This design was run with a modified .lib file in place of the original IHP SG13G2 PDK's. Gate delays, capacitances and power were changed (see the excerpt below), so these are not the results of the original IHP SG13G2. The PDK's .lef, .gds and wire RC files are unchanged.

<file path="config.mk">
export PLATFORM = ihp-sg13g2
export DESIGN_NAME = evm_session_controller_flat
export DESIGN_NICKNAME = d
export VERILOG_FILES = /design/src/rtl/evm_pkg.sv /design/src/rtl/evm_session_controller_if.sv /design/src/rtl/evm_vote_validator.sv /design/src/rtl/evm_session_controller.sv /design/src/flat_wrapper.sv
export SDC_FILE = /design/constraint.sdc
export NUM_CORES = 1
export LEC_CHECK = 0
export BUFFER_PORTS_ARGS = -buffer_cell sg13g2_buf_2
export CAP_MARGIN = 40
export CORE_MARGIN = 20
export CORE_UTILIZATION = 44
export CTS_CLUSTER_DIAMETER = 50
export DETAILED_ROUTE_END_ITERATION = 12
export LIB_FILES = /design/modified/sg13g2_stdcell_typ_1p20V_25C.lib
export PLACE_DENSITY = 0.64
export SYNTH_ARGS = -nofsm -noshare
export SYNTH_HDL_FRONTEND = slang
export SYNTH_SLANG_ARGS = --single-unit
</file>
<file path="constraint.sdc">
create_clock -name clk -period 1.25 [get_ports clk]
set_input_delay 0.125 -clock clk [delete_from_list [all_inputs] [get_ports clk]]
set_output_delay 0.125 -clock clk [all_outputs]
set_load 0.1 [all_outputs]
</file>
<file path="src/rtl/evm_pkg.sv">
// Shared definitions for the voting session controller and its helpers:
// FSM state encoding, reject reason codes and default poll sizes.
package evm_pkg;

  localparam int DEF_NUM_CANDIDATES = 3;
  localparam int DEF_NUM_VOTERS     = 4;

  localparam logic [2:0] REJ_NONE     = 3'd0;
  localparam logic [2:0] REJ_CLOSED   = 3'd1;
  localparam logic [2:0] REJ_VOTER    = 3'd2;
  localparam logic [2:0] REJ_CAND     = 3'd3;
  localparam logic [2:0] REJ_DUP      = 3'd4;
  localparam logic [2:0] REJ_TIMEOUT  = 3'd5;

  typedef enum logic [2:0] {
    ST_IDLE,
    ST_OPEN,
    ST_CHECK,
    ST_CAST,
    ST_CONFIRM,
    ST_RESP,
    ST_CLOSED
  } state_t;

endpackage

</file>
<file path="src/rtl/evm_session_controller_if.sv">
// Bundle of poll control, vote request handshake and memory-side signals
// shared between the session controller and whoever drives it.
interface evm_session_controller_if #(
  parameter int ID_W       = 4,
  parameter int NUM_VOTERS = 4,
  parameter int CNT_W      = 4
);

  logic                  poll_open;
  logic                  poll_close;
  logic                  vote_req;
  logic [ID_W-1:0]       voter_id;
  logic [ID_W-1:0]       candidate_number;
  logic [NUM_VOTERS-1:0] voter_status;
  logic [ID_W-1:0]       mem_voter_id;
  logic [ID_W-1:0]       mem_candidate;
  logic                  vote_cast;
  logic                  vote_ack;
  logic                  vote_reject;
  logic [2:0]            reject_code;
  logic                  busy;
  logic                  poll_active;
  logic                  results_valid;
  logic [CNT_W-1:0]      total_votes;

  modport master (
    output poll_open, poll_close, vote_req, voter_id, candidate_number, voter_status,
    input  mem_voter_id, mem_candidate, vote_cast, vote_ack, vote_reject,
           reject_code, busy, poll_active, results_valid, total_votes
  );

  modport slave (
    input  poll_open, poll_close, vote_req, voter_id, candidate_number, voter_status,
    output mem_voter_id, mem_candidate, vote_cast, vote_ack, vote_reject,
           reject_code, busy, poll_active, results_valid, total_votes
  );

endinterface

</file>
<file path="src/rtl/evm_vote_validator.sv">
// Combinational ballot check: voter ID range, candidate range and the
// "already voted" flag, in that priority. The status vector is only ever
// read through an equality scan, so an out-of-range ID never indexes it.
module evm_vote_validator
  import evm_pkg::*;
#(
  parameter int NUM_CANDIDATES = DEF_NUM_CANDIDATES,
  parameter int NUM_VOTERS     = DEF_NUM_VOTERS,
  parameter int ID_W           = 4
) (
  input  logic [ID_W-1:0]       i_voterId,
  input  logic [ID_W-1:0]       i_candidate,
  input  logic [NUM_VOTERS-1:0] i_voterStatus,
  output logic                  o_ok,
  output logic [2:0]            o_rejectCode,
  output logic                  o_alreadyVoted
);

  logic [31:0] w_idExt;
  logic [31:0] w_candExt;
  logic        w_idOk;
  logic        w_candOk;
  logic        w_statusBit;

  // Range checks and a safe lookup of the selected voter's status flag
  always_comb begin
    w_idExt     = {{(32-ID_W){1'b0}}, i_voterId};
    w_candExt   = {{(32-ID_W){1'b0}}, i_candidate};
    w_idOk      = (w_idExt < 32'(NUM_VOTERS));
    w_candOk    = (w_candExt < 32'(NUM_CANDIDATES));
    w_statusBit = 1'b0;
    for (int i = 0; i < NUM_VOTERS; i++) begin
      if (w_idExt == 32'(i)) begin
        w_statusBit = i_voterStatus[i];
      end
    end
  end

  // Prioritised reason code; ok only when every check passes
  always_comb begin
    o_ok           = 1'b0;
    o_rejectCode   = REJ_NONE;
    o_alreadyVoted = w_idOk & w_statusBit;
    if (!w_idOk) begin
      o_rejectCode = REJ_VOTER;
    end else if (!w_candOk) begin
      o_rejectCode = REJ_CAND;
    end else if (w_statusBit) begin
      o_rejectCode = REJ_DUP;
    end else begin
      o_ok = 1'b1;
    end
  end

endmodule

</file>
<file path="src/rtl/evm_session_controller.sv">
// Front-end sequencer for the voting memory: opens/closes the poll, takes one
// vote request at a time, validates it, strobes the memory write, waits for
// the voter's status flag to confirm the write and counts accepted ballots.
// All outputs are registered and decoded from the state being entered.
module evm_session_controller
  import evm_pkg::*;
#(
  parameter int NUM_CANDIDATES  = DEF_NUM_CANDIDATES,
  parameter int NUM_VOTERS      = DEF_NUM_VOTERS,
  parameter int ID_W            = 4,
  parameter int CNT_W           = 4,
  parameter int CONFIRM_TIMEOUT = 4
) (
  input  logic                    clk,
  input  logic                    rst_n,
  evm_session_controller_if.slave bus
);

  localparam int TMO_W = $clog2(CONFIRM_TIMEOUT + 1);

  state_t             r_state;
  state_t             r_retState;
  logic               r_armed;
  logic               r_pendingClose;
  logic [TMO_W-1:0]   r_tmoCnt;
  logic [2:0]         r_rejCode;
  logic               r_isAck;
  logic [ID_W-1:0]    r_memVoterId;
  logic [ID_W-1:0]    r_memCand;
  logic               r_voteCast;
  logic               r_voteAck;
  logic               r_voteReject;
  logic [2:0]         r_rejectCode;
  logic               r_busy;
  logic               r_pollActive;
  logic               r_resultsValid;
  logic [CNT_W-1:0]   r_totalVotes;

  state_t             w_nextState;
  state_t             w_nextRet;
  logic               w_nextPendingClose;
  logic [TMO_W-1:0]   w_nextTmo;
  logic [TMO_W-1:0]   w_tmoInc;
  logic [2:0]         w_nextCode;
  logic               w_nextIsAck;
  logic               w_accept;
  logic               w_countVote;
  logic               w_valOk;
  logic [2:0]         w_valCode;
  logic               w_voted;

  // Checks always look at the latched request, which is what memory sees
  evm_vote_validator #(
    .NUM_CANDIDATES (NUM_CANDIDATES),
    .NUM_VOTERS     (NUM_VOTERS),
    .ID_W           (ID_W)
  ) u_validator (
    .i_voterId      (r_memVoterId),
    .i_candidate    (r_memCand),
    .i_voterStatus  (bus.voter_status),
    .o_ok           (w_valOk),
    .o_rejectCode   (w_valCode),
    .o_alreadyVoted (w_voted)
  );

  // Next-state logic plus the response/return bookkeeping for RESP
  always_comb begin
    w_nextState        = r_state;
    w_nextRet          = r_retState;
    w_nextPendingClose = r_pendingClose;
    w_nextTmo          = r_tmoCnt;
    w_tmoInc           = TMO_W'(r_tmoCnt + 1'b1);
    w_nextCode         = r_rejCode;
    w_nextIsAck        = r_isAck;
    w_accept           = 1'b0;
    w_countVote        = 1'b0;
    case (r_state)
      ST_IDLE: begin
        if (bus.poll_open) begin
          w_nextState = ST_OPEN;
        end else if (bus.vote_req) begin
          w_nextState = ST_RESP;
          w_nextRet   = ST_IDLE;
          w_nextCode  = REJ_CLOSED;
          w_nextIsAck = 1'b0;
        end
      end
      ST_OPEN: begin
        if (bus.vote_req && r_armed) begin
          w_accept           = 1'b1;
          w_nextState        = ST_CHECK;
          w_nextRet          = ST_OPEN;
          w_nextPendingClose = r_pendingClose | bus.poll_close;
        end else if (bus.poll_close) begin
          w_nextState = ST_CLOSED;
        end
      end
      ST_CHECK: begin
        w_nextPendingClose = r_pendingClose | bus.poll_close;
        if (!w_valOk) begin
          w_nextState = ST_RESP;
          w_nextCode  = w_valCode;
          w_nextIsAck = 1'b0;
        end else begin
          w_nextState = ST_CAST;
        end
      end
      ST_CAST: begin
        w_nextPendingClose = r_pendingClose | bus.poll_close;
        w_nextState        = ST_CONFIRM;
        w_nextTmo          = '0;
      end
      ST_CONFIRM: begin
        w_nextPendingClose = r_pendingClose | bus.poll_close;
        if (w_voted) begin
          w_nextState = ST_RESP;
          w_nextCode  = REJ_NONE;
          w_nextIsAck = 1'b1;
          w_countVote = 1'b1;
        end else if (w_tmoInc == TMO_W'(CONFIRM_TIMEOUT)) begin
          w_nextState = ST_RESP;
          w_nextCode  = REJ_TIMEOUT;
          w_nextIsAck = 1'b0;
        end else begin
          w_nextTmo = w_tmoInc;
        end
      end
      ST_RESP: begin
        if (r_retState == ST_IDLE) begin
          w_nextState = ST_IDLE;
        end else if (r_retState == ST_CLOSED || r_pendingClose || bus.poll_close) begin
          w_nextState = ST_CLOSED;
        end else begin
          w_nextState = ST_OPEN;
        end
      end
      ST_CLOSED: begin
        if (bus.vote_req) begin
          w_nextState = ST_RESP;
          w_nextRet   = ST_CLOSED;
          w_nextCode  = REJ_CLOSED;
          w_nextIsAck = 1'b0;
        end
      end
      default: begin
        w_nextState = ST_IDLE;
      end
    endcase
  end

  // State register and control flags; a held request re-arms only once dropped
  always_ff @(posedge clk) begin
    if (!rst_n) begin
      r_state        <= ST_IDLE;
      r_retState     <= ST_IDLE;
      r_armed        <= 1'b1;
      r_pendingClose <= 1'b0;
      r_tmoCnt       <= '0;
      r_rejCode      <= REJ_NONE;
      r_isAck        <= 1'b0;
    end else begin
      r_state        <= w_nextState;
      r_retState     <= w_nextRet;
      r_pendingClose <= w_nextPendingClose;
      r_tmoCnt       <= w_nextTmo;
      r_rejCode      <= w_nextCode;
      r_isAck        <= w_nextIsAck;
      if (w_accept) begin
        r_armed <= 1'b0;
      end else if (!bus.vote_req) begin
        r_armed <= 1'b1;
      end
    end
  end

  // Moore outputs registered from the state being entered
  always_ff @(posedge clk) begin
    if (!rst_n) begin
      r_voteCast     <= 1'b0;
      r_voteAck      <= 1'b0;
      r_voteReject   <= 1'b0;
      r_rejectCode   <= REJ_NONE;
      r_busy         <= 1'b0;
      r_pollActive   <= 1'b0;
      r_resultsValid <= 1'b0;
    end else begin
      r_voteCast     <= (w_nextState == ST_CAST);
      r_voteAck      <= (w_nextState == ST_RESP) && w_nextIsAck;
      r_voteReject   <= (w_nextState == ST_RESP) && !w_nextIsAck;
      r_rejectCode   <= ((w_nextState == ST_RESP) && !w_nextIsAck) ? w_nextCode : REJ_NONE;
      r_busy         <= (w_nextState == ST_CHECK) || (w_nextState == ST_CAST) ||
                        (w_nextState == ST_CONFIRM) || (w_nextState == ST_RESP);
      r_pollActive   <= (w_nextState == ST_OPEN) || (w_nextState == ST_CHECK) ||
                        (w_nextState == ST_CAST) || (w_nextState == ST_CONFIRM) ||
                        ((w_nextState == ST_RESP) && (w_nextRet == ST_OPEN));
      r_resultsValid <= (w_nextState == ST_CLOSED);
    end
  end

  // Memory-facing latch of the accepted request and the saturating ballot count
  always_ff @(posedge clk) begin
    if (!rst_n) begin
      r_memVoterId <= '0;
      r_memCand    <= '0;
      r_totalVotes <= '0;
    end else begin
      if (w_accept) begin
        r_memVoterId <= bus.voter_id;
        r_memCand    <= bus.candidate_number;
      end
      if (w_countVote && (r_totalVotes != {CNT_W{1'b1}})) begin
        r_totalVotes <= r_totalVotes + 1'b1;
      end
    end
  end

  assign bus.mem_voter_id  = r_memVoterId;
  assign bus.mem_candidate = r_memCand;
  assign bus.vote_cast     = r_voteCast;
  assign bus.vote_ack      = r_voteAck;
  assign bus.vote_reject   = r_voteReject;
  assign bus.reject_code   = r_rejectCode;
  assign bus.busy          = r_busy;
  assign bus.poll_active   = r_pollActive;
  assign bus.results_valid = r_resultsValid;
  assign bus.total_votes   = r_totalVotes;

endmodule

</file>
<file path="src/flat_wrapper.sv">
// flat-port wrapper written by rule: the top's interface ports become plain ports
module evm_session_controller_flat import evm_pkg::*;
#(
  parameter int NUM_CANDIDATES  = DEF_NUM_CANDIDATES,
  parameter int NUM_VOTERS      = DEF_NUM_VOTERS,
  parameter int ID_W            = 4,
  parameter int CNT_W           = 4,
  parameter int CONFIRM_TIMEOUT = 4
)
  (clk, rst_n, bus_poll_open, bus_poll_close, bus_vote_req, bus_voter_id, bus_candidate_number, bus_voter_status, bus_mem_voter_id, bus_mem_candidate, bus_vote_cast, bus_vote_ack, bus_vote_reject, bus_reject_code, bus_busy, bus_poll_active, bus_results_valid, bus_total_votes);
  evm_session_controller_if #(.ID_W(ID_W), .NUM_VOTERS(NUM_VOTERS), .CNT_W(CNT_W)) bus_i ();
  input  logic clk;
  input  logic rst_n;
  input wire logic [$bits(bus_i.poll_open)-1:0] bus_poll_open;
  input wire logic [$bits(bus_i.poll_close)-1:0] bus_poll_close;
  input wire logic [$bits(bus_i.vote_req)-1:0] bus_vote_req;
  input wire logic [$bits(bus_i.voter_id)-1:0] bus_voter_id;
  input wire logic [$bits(bus_i.candidate_number)-1:0] bus_candidate_number;
  input wire logic [$bits(bus_i.voter_status)-1:0] bus_voter_status;
  output wire logic [$bits(bus_i.mem_voter_id)-1:0] bus_mem_voter_id;
  output wire logic [$bits(bus_i.mem_candidate)-1:0] bus_mem_candidate;
  output wire logic [$bits(bus_i.vote_cast)-1:0] bus_vote_cast;
  output wire logic [$bits(bus_i.vote_ack)-1:0] bus_vote_ack;
  output wire logic [$bits(bus_i.vote_reject)-1:0] bus_vote_reject;
  output wire logic [$bits(bus_i.reject_code)-1:0] bus_reject_code;
  output wire logic [$bits(bus_i.busy)-1:0] bus_busy;
  output wire logic [$bits(bus_i.poll_active)-1:0] bus_poll_active;
  output wire logic [$bits(bus_i.results_valid)-1:0] bus_results_valid;
  output wire logic [$bits(bus_i.total_votes)-1:0] bus_total_votes;
  assign bus_i.poll_open = bus_poll_open;
  assign bus_i.poll_close = bus_poll_close;
  assign bus_i.vote_req = bus_vote_req;
  assign bus_i.voter_id = bus_voter_id;
  assign bus_i.candidate_number = bus_candidate_number;
  assign bus_i.voter_status = bus_voter_status;
  assign bus_mem_voter_id = bus_i.mem_voter_id;
  assign bus_mem_candidate = bus_i.mem_candidate;
  assign bus_vote_cast = bus_i.vote_cast;
  assign bus_vote_ack = bus_i.vote_ack;
  assign bus_vote_reject = bus_i.vote_reject;
  assign bus_reject_code = bus_i.reject_code;
  assign bus_busy = bus_i.busy;
  assign bus_poll_active = bus_i.poll_active;
  assign bus_results_valid = bus_i.results_valid;
  assign bus_total_votes = bus_i.total_votes;
  evm_session_controller #(.NUM_CANDIDATES(NUM_CANDIDATES), .NUM_VOTERS(NUM_VOTERS), .ID_W(ID_W), .CNT_W(CNT_W), .CONFIRM_TIMEOUT(CONFIRM_TIMEOUT)) u_core (.clk(clk), .rst_n(rst_n), .bus(bus_i));
endmodule
</file>
<file path="ihp-sg13g2_excerpts/config.mk">
# Excerpt of ihp-sg13g2/config.mk
# A value set with ?= is a default, which the design's own settings replace.
export DONT_USE_CELLS += \
sg13g2_lgcp_1 \
sg13g2_sighold \
sg13g2_slgcp_1 \
sg13g2_dfrbp_2
export MIN_ROUTING_LAYER    ?= Metal2
export MAX_ROUTING_LAYER    ?= Metal5
</file>
<file path="ihp-sg13g2_excerpts/tech.lef">
# Excerpt of ihp-sg13g2/lef/sg13g2_tech.lef
LAYER Metal1
  TYPE ROUTING ;
  DIRECTION HORIZONTAL ;
  PITCH 0.42 ;
  WIDTH 0.16 ;
END Metal1
LAYER Metal2
  TYPE ROUTING ;
  DIRECTION VERTICAL ;
  PITCH 0.48 ;
  WIDTH 0.20 ;
END Metal2
LAYER Metal3
  TYPE ROUTING ;
  DIRECTION HORIZONTAL ;
  PITCH 0.42 ;
  WIDTH 0.20 ;
END Metal3
LAYER Metal4
  TYPE ROUTING ;
  DIRECTION VERTICAL ;
  PITCH 0.48 ;
  WIDTH 0.20 ;
END Metal4
LAYER Metal5
  TYPE ROUTING ;
  DIRECTION HORIZONTAL ;
  PITCH 0.42 ;
  WIDTH 0.20 ;
END Metal5
# Excerpt of ihp-sg13g2/lef/sg13g2_stdcell.lef
SITE CoreSite
  CLASS CORE ;
  SIZE 0.48 BY 3.78 ;
END CoreSite
</file>
<file path="ihp-sg13g2_excerpts/setRC.tcl">
# Excerpt of ihp-sg13g2/setRC.tcl
# Resistance in kohm and capacitance in pF, per um of wire. Final timing uses extracted values instead.
set_layer_rc -layer Metal2 -resistance 2.53519E-03 -capacitance 1.69121E-04
set_layer_rc -layer Metal3 -resistance 1.54329E-03 -capacitance 1.82832E-04
set_layer_rc -layer Metal4 -resistance 6.31424E-04 -capacitance 1.66454E-04
set_layer_rc -layer Metal5 -resistance 6.84051E-04 -capacitance 8.57431E-05
set_wire_rc -signal -resistance 2.07259E-03 -capacitance 1.73072E-04
set_wire_rc -clock -resistance 2.48603E-03 -capacitance 1.44812E-04
</file>
<file path="ihp-sg13g2_excerpts/modified/cells.lib">
/* modified .lib: these are not the original PDK's values */
/* Excerpt of the modified library that the flow read. It holds, for a selection of cell families,
   the type with the most instances after synthesis of the first run. Some cells of the worst setup
   path after layout of the first run are included. Delay tables are given for some arcs of that
   path, cut to the rows and columns near its slews and loads. Of an arc's conditions, only those
   that set its delay on the path are kept. The other tables are samples, cut to their first index
   points. Everything else is left out. */
/* /design/modified/sg13g2_stdcell_typ_1p20V_25C.lib (modified) */
library (sg13g2_stdcell_typ_1p20V_25C) {
  delay_model : table_lookup;
  capacitive_load_unit (1,pf);
  leakage_power_unit : "1pW";
  time_unit : "1ns";
  voltage_unit : "1V";
  nom_voltage : 1.2;
  power_lut_template (POWER_7x7ds1) {
    variable_1 : input_transition_time;
    variable_2 : total_output_net_capacitance;
  }
  lu_table_template (TIMING_DELAY_7x7ds1) {
    variable_1 : input_net_transition;
    variable_2 : total_output_net_capacitance;
  }
  power_lut_template (passive_POWER_7x1ds1) {
    variable_1 : input_transition_time;
  }
  cell (sg13g2_a21oi_1) {
    area : 9.072;
    cell_leakage_power : 92.7264;
    pin (Y) {
      direction : "output";
      function : "!((A1*A2)+B1)";
      max_capacitance : 0.3;
      internal_power () {
        related_pin : "B1";
        rise_power (POWER_7x7ds1) {
          index_1 ("0.0186, 0.0966, 0.174");
          index_2 ("0.001, 0.0234");
          values ( \
            "0.00231502, 0.00277691", \
            "0.00225366, 0.00252001", \
            "0.00241263, 0.00244099" \
          );
        }
      }
    }
    pin (A1) {
      direction : "input";
      capacitance : 0.00367698;
    }
    pin (A2) {
      direction : "input";
      capacitance : 0.00372038;
    }
    pin (B1) {
      direction : "input";
      capacitance : 0.00351151;
    }
  }
  cell (sg13g2_a22oi_1) {
    area : 10.8486;
    pin (Y) {
      direction : "output";
      function : "!((A1*A2)+(B1*B2))";
      max_capacitance : 0.3;
      timing () {
        related_pin : "A1";
        timing_sense : negative_unate;
        timing_type : combinational;
        when : "(A2 * B1)";
        cell_rise (TIMING_DELAY_7x7ds1) {
          index_1 ("0.0186, 0.0966");
          index_2 ("0.001, 0.0234");
          values ( \
            "0.0340674, 0.116897", \
            "0.0516776, 0.137879" \
          );
        }
      }
    }
    pin (A1) {
      direction : "input";
      capacitance : 0.0037864;
    }
    pin (A2) {
      direction : "input";
      capacitance : 0.00377674;
    }
    pin (B1) {
      direction : "input";
      capacitance : 0.0037062;
    }
    pin (B2) {
      direction : "input";
      capacitance : 0.00367878;
    }
  }
  cell (sg13g2_and2_1) {
    area : 9.072;
    cell_leakage_power : 110.088;
    pin (X) {
      direction : "output";
      function : "(A*B)";
      max_capacitance : 0.3;
      timing () {
        related_pin : "A";
        timing_sense : positive_unate;
        timing_type : combinational;
        cell_rise (TIMING_DELAY_7x7ds1) {
          index_1 ("0.0186, 0.0966, 0.174");
          index_2 ("0.001, 0.0234");
          values ( \
            "0.0477342, 0.097259", \
            "0.0709108, 0.121136", \
            "0.0861199, 0.13694" \
          );
        }
      }
    }
    pin (A) {
      direction : "input";
      capacitance : 0.00226288;
    }
    pin (B) {
      direction : "input";
      capacitance : 0.00225715;
    }
  }
  cell (sg13g2_buf_1) {
    area : 7.2576;
    pin (X) {
      direction : "output";
      function : "A";
      max_capacitance : 0.3;
      timing () {
        related_pin : "A";
        timing_sense : positive_unate;
        timing_type : combinational;
        cell_rise (TIMING_DELAY_7x7ds1) {
          index_1 ("0.0186, 0.0966");
          index_2 ("0.0234, 0.039, 0.0648");
          values ( \
            "0.118774, 0.163658, 0.237744", \
            "0.153705, 0.198661, 0.272631" \
          );
        }
      }
    }
    pin (A) {
      direction : "input";
      capacitance : 0.00215022;
    }
  }
  cell (sg13g2_buf_4) {
    area : 14.5152;
    cell_leakage_power : 266.51;
    pin (X) {
      direction : "output";
      function : "A";
      max_capacitance : 1.2;
    }
    pin (A) {
      direction : "input";
      capacitance : 0.00351704;
    }
  }
  cell (sg13g2_dfrbpq_1) {
    area : 48.9888;
    cell_leakage_power : 290.994;
    pin (Q) {
      direction : "output";
      function : "IQ";
      max_capacitance : 0.3;
      timing () {
        related_pin : "CLK";
        timing_sense : non_unate;
        timing_type : rising_edge;
        cell_rise (TIMING_DELAY_7x7ds1) {
          index_1 ("0.0186, 0.0966");
          index_2 ("0.001, 0.0234, 0.039");
          values ( \
            "0.106292, 0.150658, 0.180113", \
            "0.13184, 0.176597, 0.206131" \
          );
        }
      }
    }
    pin (CLK) {
      direction : "input";
      capacitance : 0.00238192;
      internal_power () {
        rise_power (passive_POWER_7x1ds1) {
          index_1 ("0.0186, 0.0966");
          values ( \
            "0.013919, 0.0134322" \
          );
        }
      }
    }
    pin (D) {
      direction : "input";
      capacitance : 0.00122087;
    }
    pin (RESET_B) {
      direction : "input";
      capacitance : 0.00437453;
    }
    ff (IQ,IQN) {
      clear : "RESET_B'";
      clocked_on : "CLK";
      next_state : "D";
    }
  }
  cell (sg13g2_inv_1) {
    area : 5.4432;
    cell_leakage_power : 63.0032;
    pin (Y) {
      direction : "output";
      function : "!(A)";
      max_capacitance : 0.3;
      timing () {
        related_pin : "A";
        timing_sense : negative_unate;
        timing_type : combinational;
        cell_rise (TIMING_DELAY_7x7ds1) {
          index_1 ("0.0186, 0.0966");
          index_2 ("0.001, 0.0234, 0.039");
          values ( \
            "0.0215929, 0.0891417, 0.134544", \
            "0.0418251, 0.133748, 0.180959" \
          );
        }
      }
    }
    pin (A) {
      direction : "input";
      capacitance : 0.00298215;
    }
  }
  cell (sg13g2_mux4_1) {
    area : 38.1024;
    cell_leakage_power : 311.533;
    pin (X) {
      direction : "output";
      function : "(A0*(!S0*!S1))+(A1*(S0*!S1))+(A2*(!S0*S1))+(A3*(S0*S1))";
      max_capacitance : 0.3;
      timing () {
        related_pin : "A0";
        timing_sense : positive_unate;
        timing_type : combinational;
        cell_rise (TIMING_DELAY_7x7ds1) {
          index_1 ("0.0186, 0.0966, 0.174");
          index_2 ("0.001, 0.0234, 0.039");
          values ( \
            "0.0811209, 0.128133, 0.154664", \
            "0.100563, 0.147655, 0.174196", \
            "0.116822, 0.164473, 0.191026" \
          );
        }
      }
    }
    pin (A0) {
      direction : "input";
      capacitance : 0.00255981;
    }
    pin (A1) {
      direction : "input";
      capacitance : 0.00253896;
    }
    pin (A2) {
      direction : "input";
      capacitance : 0.00255857;
    }
    pin (A3) {
      direction : "input";
      capacitance : 0.00261539;
    }
    pin (S0) {
      direction : "input";
      capacitance : 0.00758888;
    }
    pin (S1) {
      direction : "input";
      capacitance : 0.00461661;
    }
  }
  cell (sg13g2_nand2_1) {
    area : 7.2576;
    cell_leakage_power : 79.6207;
    pin (Y) {
      direction : "output";
      function : "!(A*B)";
      max_capacitance : 0.3;
      timing () {
        related_pin : "B";
        timing_sense : negative_unate;
        timing_type : combinational;
        cell_fall (TIMING_DELAY_7x7ds1) {
          index_1 ("0.0186, 0.0966");
          index_2 ("0.001, 0.0234");
          values ( \
            "0.0248932, 0.0910043", \
            "0.042383, 0.117193" \
          );
        }
      }
    }
    pin (A) {
      direction : "input";
      capacitance : 0.00253962;
    }
    pin (B) {
      direction : "input";
      capacitance : 0.00262075;
    }
  }
  cell (sg13g2_nor2_1) {
    area : 7.2576;
    cell_leakage_power : 48.0956;
    pin (Y) {
      direction : "output";
      function : "!(A+B)";
      max_capacitance : 0.3;
      timing () {
        related_pin : "A";
        timing_sense : negative_unate;
        timing_type : combinational;
        cell_rise (TIMING_DELAY_7x7ds1) {
          index_1 ("0.0186, 0.0966");
          index_2 ("0.001, 0.0234");
          values ( \
            "0.0247493, 0.102021", \
            "0.0387103, 0.120384" \
          );
        }
      }
    }
    pin (A) {
      direction : "input";
      capacitance : 0.00322312;
    }
    pin (B) {
      direction : "input";
      capacitance : 0.0030942;
    }
  }
  cell (sg13g2_o21ai_1) {
    area : 9.072;
    cell_leakage_power : 124.107;
    pin (Y) {
      direction : "output";
      function : "!((A1+A2)*B1)";
      max_capacitance : 0.3;
      timing () {
        related_pin : "A1";
        timing_sense : negative_unate;
        timing_type : combinational;
        cell_rise (TIMING_DELAY_7x7ds1) {
          index_1 ("0.0186, 0.0966");
          index_2 ("0.001, 0.0234, 0.039");
          values ( \
            "0.0521364, 0.174429, 0.258168", \
            "0.0743717, 0.199705, 0.283664" \
          );
        }
      }
      internal_power () {
        related_pin : "B1";
        rise_power (POWER_7x7ds1) {
          index_1 ("0.0186, 0.0966");
          index_2 ("0.001, 0.0234, 0.039");
          values ( \
            "0.00258921, 0.00337439, 0.00336273", \
            "0.00235473, 0.00301353, 0.00307311" \
          );
        }
      }
    }
    pin (A1) {
      direction : "input";
      capacitance : 0.00384357;
    }
    pin (A2) {
      direction : "input";
      capacitance : 0.00380828;
    }
    pin (B1) {
      direction : "input";
      capacitance : 0.00365898;
    }
  }
  cell (sg13g2_or3_1) {
    area : 12.7008;
    cell_leakage_power : 90.223;
    pin (X) {
      direction : "output";
      function : "(A+B+C)";
      max_capacitance : 0.3;
      timing () {
        related_pin : "A";
        timing_sense : positive_unate;
        timing_type : combinational;
        cell_fall (TIMING_DELAY_7x7ds1) {
          index_1 ("0.0186, 0.0966, 0.174");
          index_2 ("0.001, 0.0234");
          values ( \
            "0.11435, 0.178802", \
            "0.137577, 0.202162", \
            "0.153791, 0.219394" \
          );
        }
      }
    }
    pin (A) {
      direction : "input";
      capacitance : 0.00215321;
    }
    pin (B) {
      direction : "input";
      capacitance : 0.00209793;
    }
    pin (C) {
      direction : "input";
      capacitance : 0.00199456;
    }
  }
  cell (sg13g2_tiehi) {
    area : 7.2576;
    cell_leakage_power : 41.2269;
    pin (L_HI) {
      direction : "output";
      function : "1";
    }
  }
}
</file>
Results with the modified .lib:
* The excerpt's cells in the synthesized netlist of the first run
** Instances and area
- dfrbpq_1 :: number 35, area 1714.6 um^2
- nor2_1 :: number 26, area 188.7 um^2
- a21oi_1 :: number 25, area 226.8 um^2
- o21ai_1 :: number 24, area 217.7 um^2
- nand2_1 :: number 23, area 166.9 um^2
- inv_1 :: number 14, area 76.2 um^2
- a22oi_1 :: number 5, area 54.2 um^2
- buf_4 :: number 3, area 43.5 um^2
- or3_1 :: number 3, area 38.1 um^2
- and2_1 :: number 3, area 27.2 um^2
- buf_1 :: number 3, area 21.8 um^2
- mux4_1 :: number 1, area 38.1 um^2
- tiehi :: number 1, area 7.3 um^2
- other types (17) :: number 48, area 531.6 um^2
- total :: number 214, area 3352.8 um^2

* Worst setup path after layout of the first run, arc by arc
Loads are pin plus wire capacitance. Wire resistance can move a delay away from a plain table lookup.
** Launch
- Path type :: input port to flip-flop
- Input arrival :: 0.1250 ns
** Arcs
- dlygate4sd3_1 :: timing arc A -> X, transitions rise -> rise, wire delay to the input 0.0000 ns, input transition 0.0000 ns, fanout 1, load 0.0034 pF, cell delay 0.3539 ns
- buf_2 :: timing arc A -> X, transitions rise -> rise, wire delay to the input 0.0000 ns, input transition 0.0369 ns, fanout 3, load 0.0103 pF, cell delay 0.0815 ns
- buf_1 :: timing arc A -> X, transitions rise -> rise, wire delay to the input 0.0001 ns, input transition 0.0336 ns, fanout 8, load 0.0333 pF, cell delay 0.1539 ns
- inv_1 :: timing arc A -> Y, transitions rise -> fall, wire delay to the input 0.0004 ns, input transition 0.1456 ns, fanout 3, load 0.0133 pF, cell delay 0.1023 ns
- a22oi_1 :: timing arc A1 -> Y, transitions fall -> rise, wire delay to the input 0.0001 ns, input transition 0.0758 ns, fanout 1, load 0.0050 pF, cell delay 0.0622 ns
- nand2_1 :: timing arc B -> Y, transitions rise -> fall, wire delay to the input 0.0000 ns, input transition 0.0523 ns, fanout 4, load 0.0181 pF, cell delay 0.0856 ns
- or3_1 :: timing arc A -> X, transitions fall -> fall, wire delay to the input 0.0002 ns, input transition 0.0840 ns, fanout 4, load 0.0175 pF, cell delay 0.1812 ns
- inv_1 :: timing arc A -> Y, transitions fall -> rise, wire delay to the input 0.0003 ns, input transition 0.0680 ns, fanout 1, load 0.0014 pF, cell delay 0.0358 ns
** At the end point
- Data arrival time :: 1.1827 ns
- Data required time :: 1.3966 ns
- Path slack :: 0.2139 ns

Results with the modified .lib:
==> flow_summary.json, run 1 <==
{
  "synth_area_leaders": "dfrbpq_1, a21oi_1, o21ai_1",
  "grt_pass1_vias": 1690,
  "wl_per_cell_um": 20.3,
  "port_buffers": 37,
  "die_area_um2": 16200,
  "routabilityCongestion": 0.516,
  "whs_endpoint": "u_core.bus.mem_candidate[2]",
  "grt_pass1_wl_um": 9890,
  "drt_iter0_drc": 85,
  "yosys_warnings": 1,
  "maxSlewViolCount": 0,
  "hp-start": "bus_candidate_number[2]",
  "critPathMaxFanout": 8,
  "grt_setup_unrepaired": "false",
  "finClkSkew_ns": 0.00360,
  "dieWidth_um": 127,
  "power_density_nw_per_um2": 894,
  "synth.distinct_cells": 30,
  "vias": 1624,
  "setup_tns_ns": 0,
  "final_util": 0.563,
  "cts_setup_buffers": 0,
  "routed_wl_um": 6090,
  "drive_above_1_share": 0.190,
  "grtUsageTotal": 0.0563,
  "core_um2": 7220,
  "ys_ff_latch": 35,
  "slew_headroom": 0.910,
  "tritoncts": "built",
  "gr-total-overflow": 0,
  "antennaDiodeCount": 0,
  "setup_viol": 0,
  "critPathArrivalTime_ns": 1.18,
  "clock-sinks": 35,
  "hpwlAfterDp_um": 4810,
  "initial_core_util": 0.464,
  "ir_drop_mv": 6.65,
  "fin_crit_sh": 0.829,
  "netlist.area_leader.share": 0.511,
  "num_tap_cells": 0,
  "status": "complete, no violations",
  "syn_area_um2": 3350,
  "start_kind": "input pin",
  "r2r-start": "u_core.r_state[0]",
  "crit_path_end_kind": "flip-flop",
  "clock.fmax_ghz": 0.965,
  "wl_metal3_um": 2750,
  "crit_type": "input pin to flip-flop",
  "htreeDepth": 3,
  "seq_area_frac_synth": 0.511,
  "power_leakage_uw": 0.152,
  "p_total_uw": 3640,
  "drc": 0,
  "dr_wl_metal4_um": 166,
  "layout_min_cycle_time_ns": 1.04,
  "hold_viol_final": 0,
  "synth_area_per_cell_um2": 15.7,
  "area_delta_synth_final_pct": 21.3,
  "die_height_um": 127,
  "synthFlopType": "dfrbpq_1",
  "antenna_left": 0,
  "dp.cells": 285,
  "antenna_found_initial": 0,
  "grt_max_degree": 9,
  "drtPass1Iterations": 4,
  "pre_cts_ws_ns": 0.373,
  "final_nets": 314,
  "ctsLongestPathBuffers": 2,
  "worstRegToRegCells": 7,
  "drv_cap": 0,
  "clock_latency_ns": 0.23,
  "cts_root_buffer": "buf_4",
  "pin_count": 38,
  "yosys.area.top_type": "dfrbpq_1",
  "row_count": 22,
  "hp-class": "input pin to flip-flop",
  "fin_ws_ns": 0.214,
  "hold_depth": 3,
  "metal2_length_um": 3170,
  "worst_pin_slew_ns": 0.227,
  "cts_buffers": 9,
  "r2r-end": "u_core.bus.total_votes[2]",
  "viasPerCell": 5.41,
  "rrSetupSlack_ns": 0.37,
  "fanout_violations": 0,
  "path_clk_slew_ns": 0.04,
  "cp.required_ns": 1.40,
  "ctsResizeCount": 0,
  "netlist_instances": 214,
  "fin_cells": 300
}
-- worst max-delay path, cell delays in order --
cell and delay (ns):
dlygate4sd3_1 0.35, buf_2 0.08, buf_1 0.15, inv_1 0.10
a22oi_1 0.06, nand2_1 0.09, or3_1 0.18, inv_1 0.04
-- layer usage --
layer | vias up | share of wire | track usage
Metal5 | - | 0 | 0
Metal2 | 696 | 0.52 | 0.140
Metal1 | 892 | - | -
Metal4 | 0 | 0.027 | 0.00148
Metal3 | 36 | 0.45 | 0.0905
-- cell usage in the layout, fill, tap and decap left out, types with 3 or more instances in the layout --
cell type	instances
buf_2	42
dfrbpq_1	35
tiehi	35
nor2_1	26
a21oi_1	25
o21ai_1	24
nand2_1	23
inv_1	14
buf_1	11
buf_4	9
nor2b_1	7
nor3_1	7
nand3_1	6
a22oi_1	5
a221oi_1	4
and2_1	3
nand3b_1	3
nand2b_1	3
or3_1	3
-- cell usage after synthesis (2+ instances only) --
cell type	instances
and2_1	3
nor3_1	7
nand3_1	6
nand2b_1	3
dfrbpq_1	35
a21oi_1	25
a221oi_1	4
buf_8	2
nand2_2	2
a21o_1	2
a22oi_1	5
nor2_1	26
buf_2	3
nand2_1	23
or2_1	2
nand3b_1	3
nor2b_1	7
or3_1	3
buf_1	3
inv_1	14
buf_4	3
and3_1	2
o21ai_1	24
-- report_power, final --
| group | total, uW | internal, uW | switching (uW) |
|---|---|---|---|
| Clock | 911 | 670 | 241 |
| Sequential | 2080 | 2050 | 35.6 |
| Combinational | 644 | 238 | 405 |
| Total | 3640 | 2950 | 682 |
-- final cells by class --
| cell class | count | area, um2 |
|---|---|---|
| clock buffer | 14 | 176 |
| fill | 424 | 3160 |
| inverter | 14 | 76.2 |
| multi-input combinational | 153 | 1420 |
| sequential | 35 | 1710 |
| tie | 35 | 254 |
| timing repair buffer | 49 | 432 |
-- metrics by stage --
stage	area (um2)	hold slack (ns)
after global placement	3880	0.174
after global routing	4070	0.000658
after floorplan	3600	0.168
after detailed placement	3880	0.176
final	4070	0.0273
after CTS	4050	0.00935
-- worst max-delay path by stage --
stage                               start                         to  slack, ns
3_5_place_dp                 bus_vote_req  u_core.bus.reject_code[0]       0.37
3_3_place_gp                 bus_vote_req     u_core.bus.vote_reject       0.40
6_report                     bus_vote_req     u_core.bus.vote_reject       0.21
4_1_cts                 u_core.r_state[0]  u_core.bus.total_votes[2]       0.38
5_1_grt                      bus_vote_req  u_core.bus.reject_code[0]       0.18
2_1_floorplan  u_core.bus.mem_voter_id[0]  u_core.bus.total_votes[2]       0.26
-- sequential cells by signal, summed over array words and instances, names as in the netlist, 3 cells and up --
signal and count:
u_core.bus.mem_candidate 4, u_core.bus.mem_voter_id 4, u_core.bus.reject_code 3, u_core.bus.total_votes 4, u_core.r_rejCode 3, u_core.r_retState 3
u_core.r_state 3, u_core.r_tmoCnt 3
-- logic make-up after synthesis --
kind of cell / synth area share
flops: 0.511
other cells: 0.00216
simple gates: 0.237
mux: 0.0114
compound gates: 0.174
buf+inv: 0.0644
-- timing repair --
item                       in CTS  in global routing
hold buffers                    0                  1
hold endpoints to repair        0                  1
setup endpoints to repair       0                  0
Power figures use the tool's default switching activity.
==> run 2, diff against run 1 <==
clock period = 1.1 ns   (was 1.25 ns; I/O delays follow)
Results with the modified .lib:
==> flow_summary.json, run 2 (synthesis gave the netlist of run 1 again) <==
{
  "die_height_um": 127,
  "worstRegToRegCells": 8,
  "p_total_uw": 4180,
  "ctsHoldBuffers": 8,
  "gr-total-overflow": 0,
  "critPathArrivalTime_ns": 1.07,
  "start_kind": "input pin",
  "clock-sinks": 35,
  "antenna_found_initial": 0,
  "core_um2": 7220,
  "cp_num_buf_inv": 3,
  "layout_min_cycle_time_ns": 0.915,
  "setup_tns_ns": 0,
  "clock_latency_ns": 0.24,
  "routed_wl_um": 6160,
  "drv_cap": 0,
  "slew_headroom": 0.907,
  "cpMostUsedCell": "nand2_1",
  "grt_setup_unrepaired": "false",
  "fin_area_um2": 4230,
  "final_cell_mix": "buf_2, dfrbpq_1, tiehi",
  "worst_pin_slew_ns": 0.233,
  "drc": 0,
  "cts_root_buffer": "buf_4",
  "metal2_length_um": 3240,
  "dieWidth_um": 127,
  "grt_pass1_vias": 1661,
  "tritoncts": "built",
  "critPathSlowestCell": "dlygate4sd3_1",
  "port_buffers": 37,
  "cts_setup_buffers": 0,
  "cp.required_ns": 1.25,
  "drive_above_1_share": 0.183,
  "r2r-end": "u_core.bus.poll_active",
  "critPathMaxFanout": 8,
  "final_nets": 326,
  "antennaDiodeCount": 0,
  "ir_drop_mv": 10.0,
  "hold_viol_final": 0,
  "drtPass1Iterations": 4,
  "crit_family": "buffers and inverters",
  "fanout_violations": 0,
  "power_leakage_uw": 0.144,
  "routabilityCongestion": 0.524,
  "ctsLongestPathBuffers": 2,
  "finClkSkew_ns": 0.0101,
  "area_delta_synth_final_pct": 26.1,
  "clock.fmax_ghz": 1.09,
  "grt_max_degree": 9,
  "cts_buffers": 9,
  "grtUsageTotal": 0.0576,
  "die_area_um2": 16200,
  "vias": 1628,
  "status": "complete, no violations",
  "crit_path_end_kind": "flip-flop",
  "path_clk_slew_ns": 0.05,
  "cp-startpoint": "bus_vote_req",
  "hp-class": "input pin to flip-flop",
  "htreeDepth": 3,
  "rrSetupSlack_ns": 0.20,
  "setup_viol": 0,
  "final_common_cell": "buf_2",
  "drt_iter0_drc": 101,
  "crit_end": "u_core.bus.mem_voter_id[1]",
  "pre_cts_ws_ns": 0.230,
  "fin_ws_ns": 0.185,
  "wl_per_cell_um": 19.7,
  "antenna_left": 0,
  "ctsResizeCount": 0,
  "maxSlewViolCount": 0,
  "row_count": 22,
  "hpwlAfterDp_um": 4760,
  "initial_core_util": 0.464,
  "crit_type": "input pin to flip-flop",
  "power_density_nw_per_um2": 990,
  "pin_count": 38,
  "num_tap_cells": 0,
  "r2r-start": "u_core.r_state[1]",
  "fin_crit_sh": 0.832,
  "highest_layer": "Metal4",
  "viasPerCell": 5.22,
  "crit_chain": "dlygate4sd3_1, buf_2, nand2_1, nor2_1, buf_1, nand2_1, a21oi_1",
  "wl_metal3_um": 2820,
  "dr_wl_metal4_um": 99,
  "post_dp_cell_area_um2": 3900,
  "cp.depth": 7,
  "max_stage_delay_ns": 0.36,
  "grt_pass1_wl_um": 9960
}
## run 2: metal layers
metal | up-vias | global-route usage
Metal2 | 684 | 0.147
Metal1 | 918 | -
Metal3 | 26 | 0.0907
Metal4 | 0 | 0
Metal5 | - | 0
## run 2: worst min path at each step
stage / slack, ns / cells past startpoint / startpoint / end
2_1_floorplan: 0.17 / 2 / u_core.r_pendingClose / u_core.r_pendingClose
3_3_place_gp: 0.17 / 2 / u_core.r_pendingClose / u_core.r_pendingClose
3_5_place_dp: 0.17 / 2 / u_core.r_pendingClose / u_core.r_pendingClose
4_1_cts: 0.01 / 3 / bus_poll_close / u_core.r_pendingClose
5_1_grt: 0.003 / 3 / bus_poll_close / u_core.r_pendingClose
6_report: 0.03 / 3 / bus_poll_close / u_core.r_pendingClose
## run 2: per-stage QoR
stage / std cells / hold slack [ns] / util
2_1_floorplan: 248 / 0.168 / -
3_3_place_gp: 288 / 0.174 / 0.539
3_5_place_dp: 289 / 0.175 / 0.540
4_1_cts: 311 / 0.0121 / 0.583
5_1_grt: 312 / 0.00274 / 0.585
6_report: 312 / 0.0273 / 0.585
## run 2: final cells by class
| cell class | count | area (um2) |
|---|---|---|
| Sequential cell | 35 | 1710 |
| Inverter | 14 | 76.2 |
| Multi-Input combinational cell | 153 | 1420 |
| Fill cell | 421 | 3000 |
| Timing Repair Buffer | 61 | 591 |
| Clock buffer | 14 | 176 |
| Tie cell | 35 | 254 |
## run 2: report_power, final
| group | switching [uW] | internal, uW |
|---|---|---|
| Sequential | 38.3 | 2320 |
| Clock | 282 | 762 |
| Combinational | 465 | 312 |
| Total | 785 | 3400 |
## run 2: tightest hold or removal path, stage by stage
cell     delay, ns
buf_2         0.08
a21oi_1       0.04
nor2_1        0.01
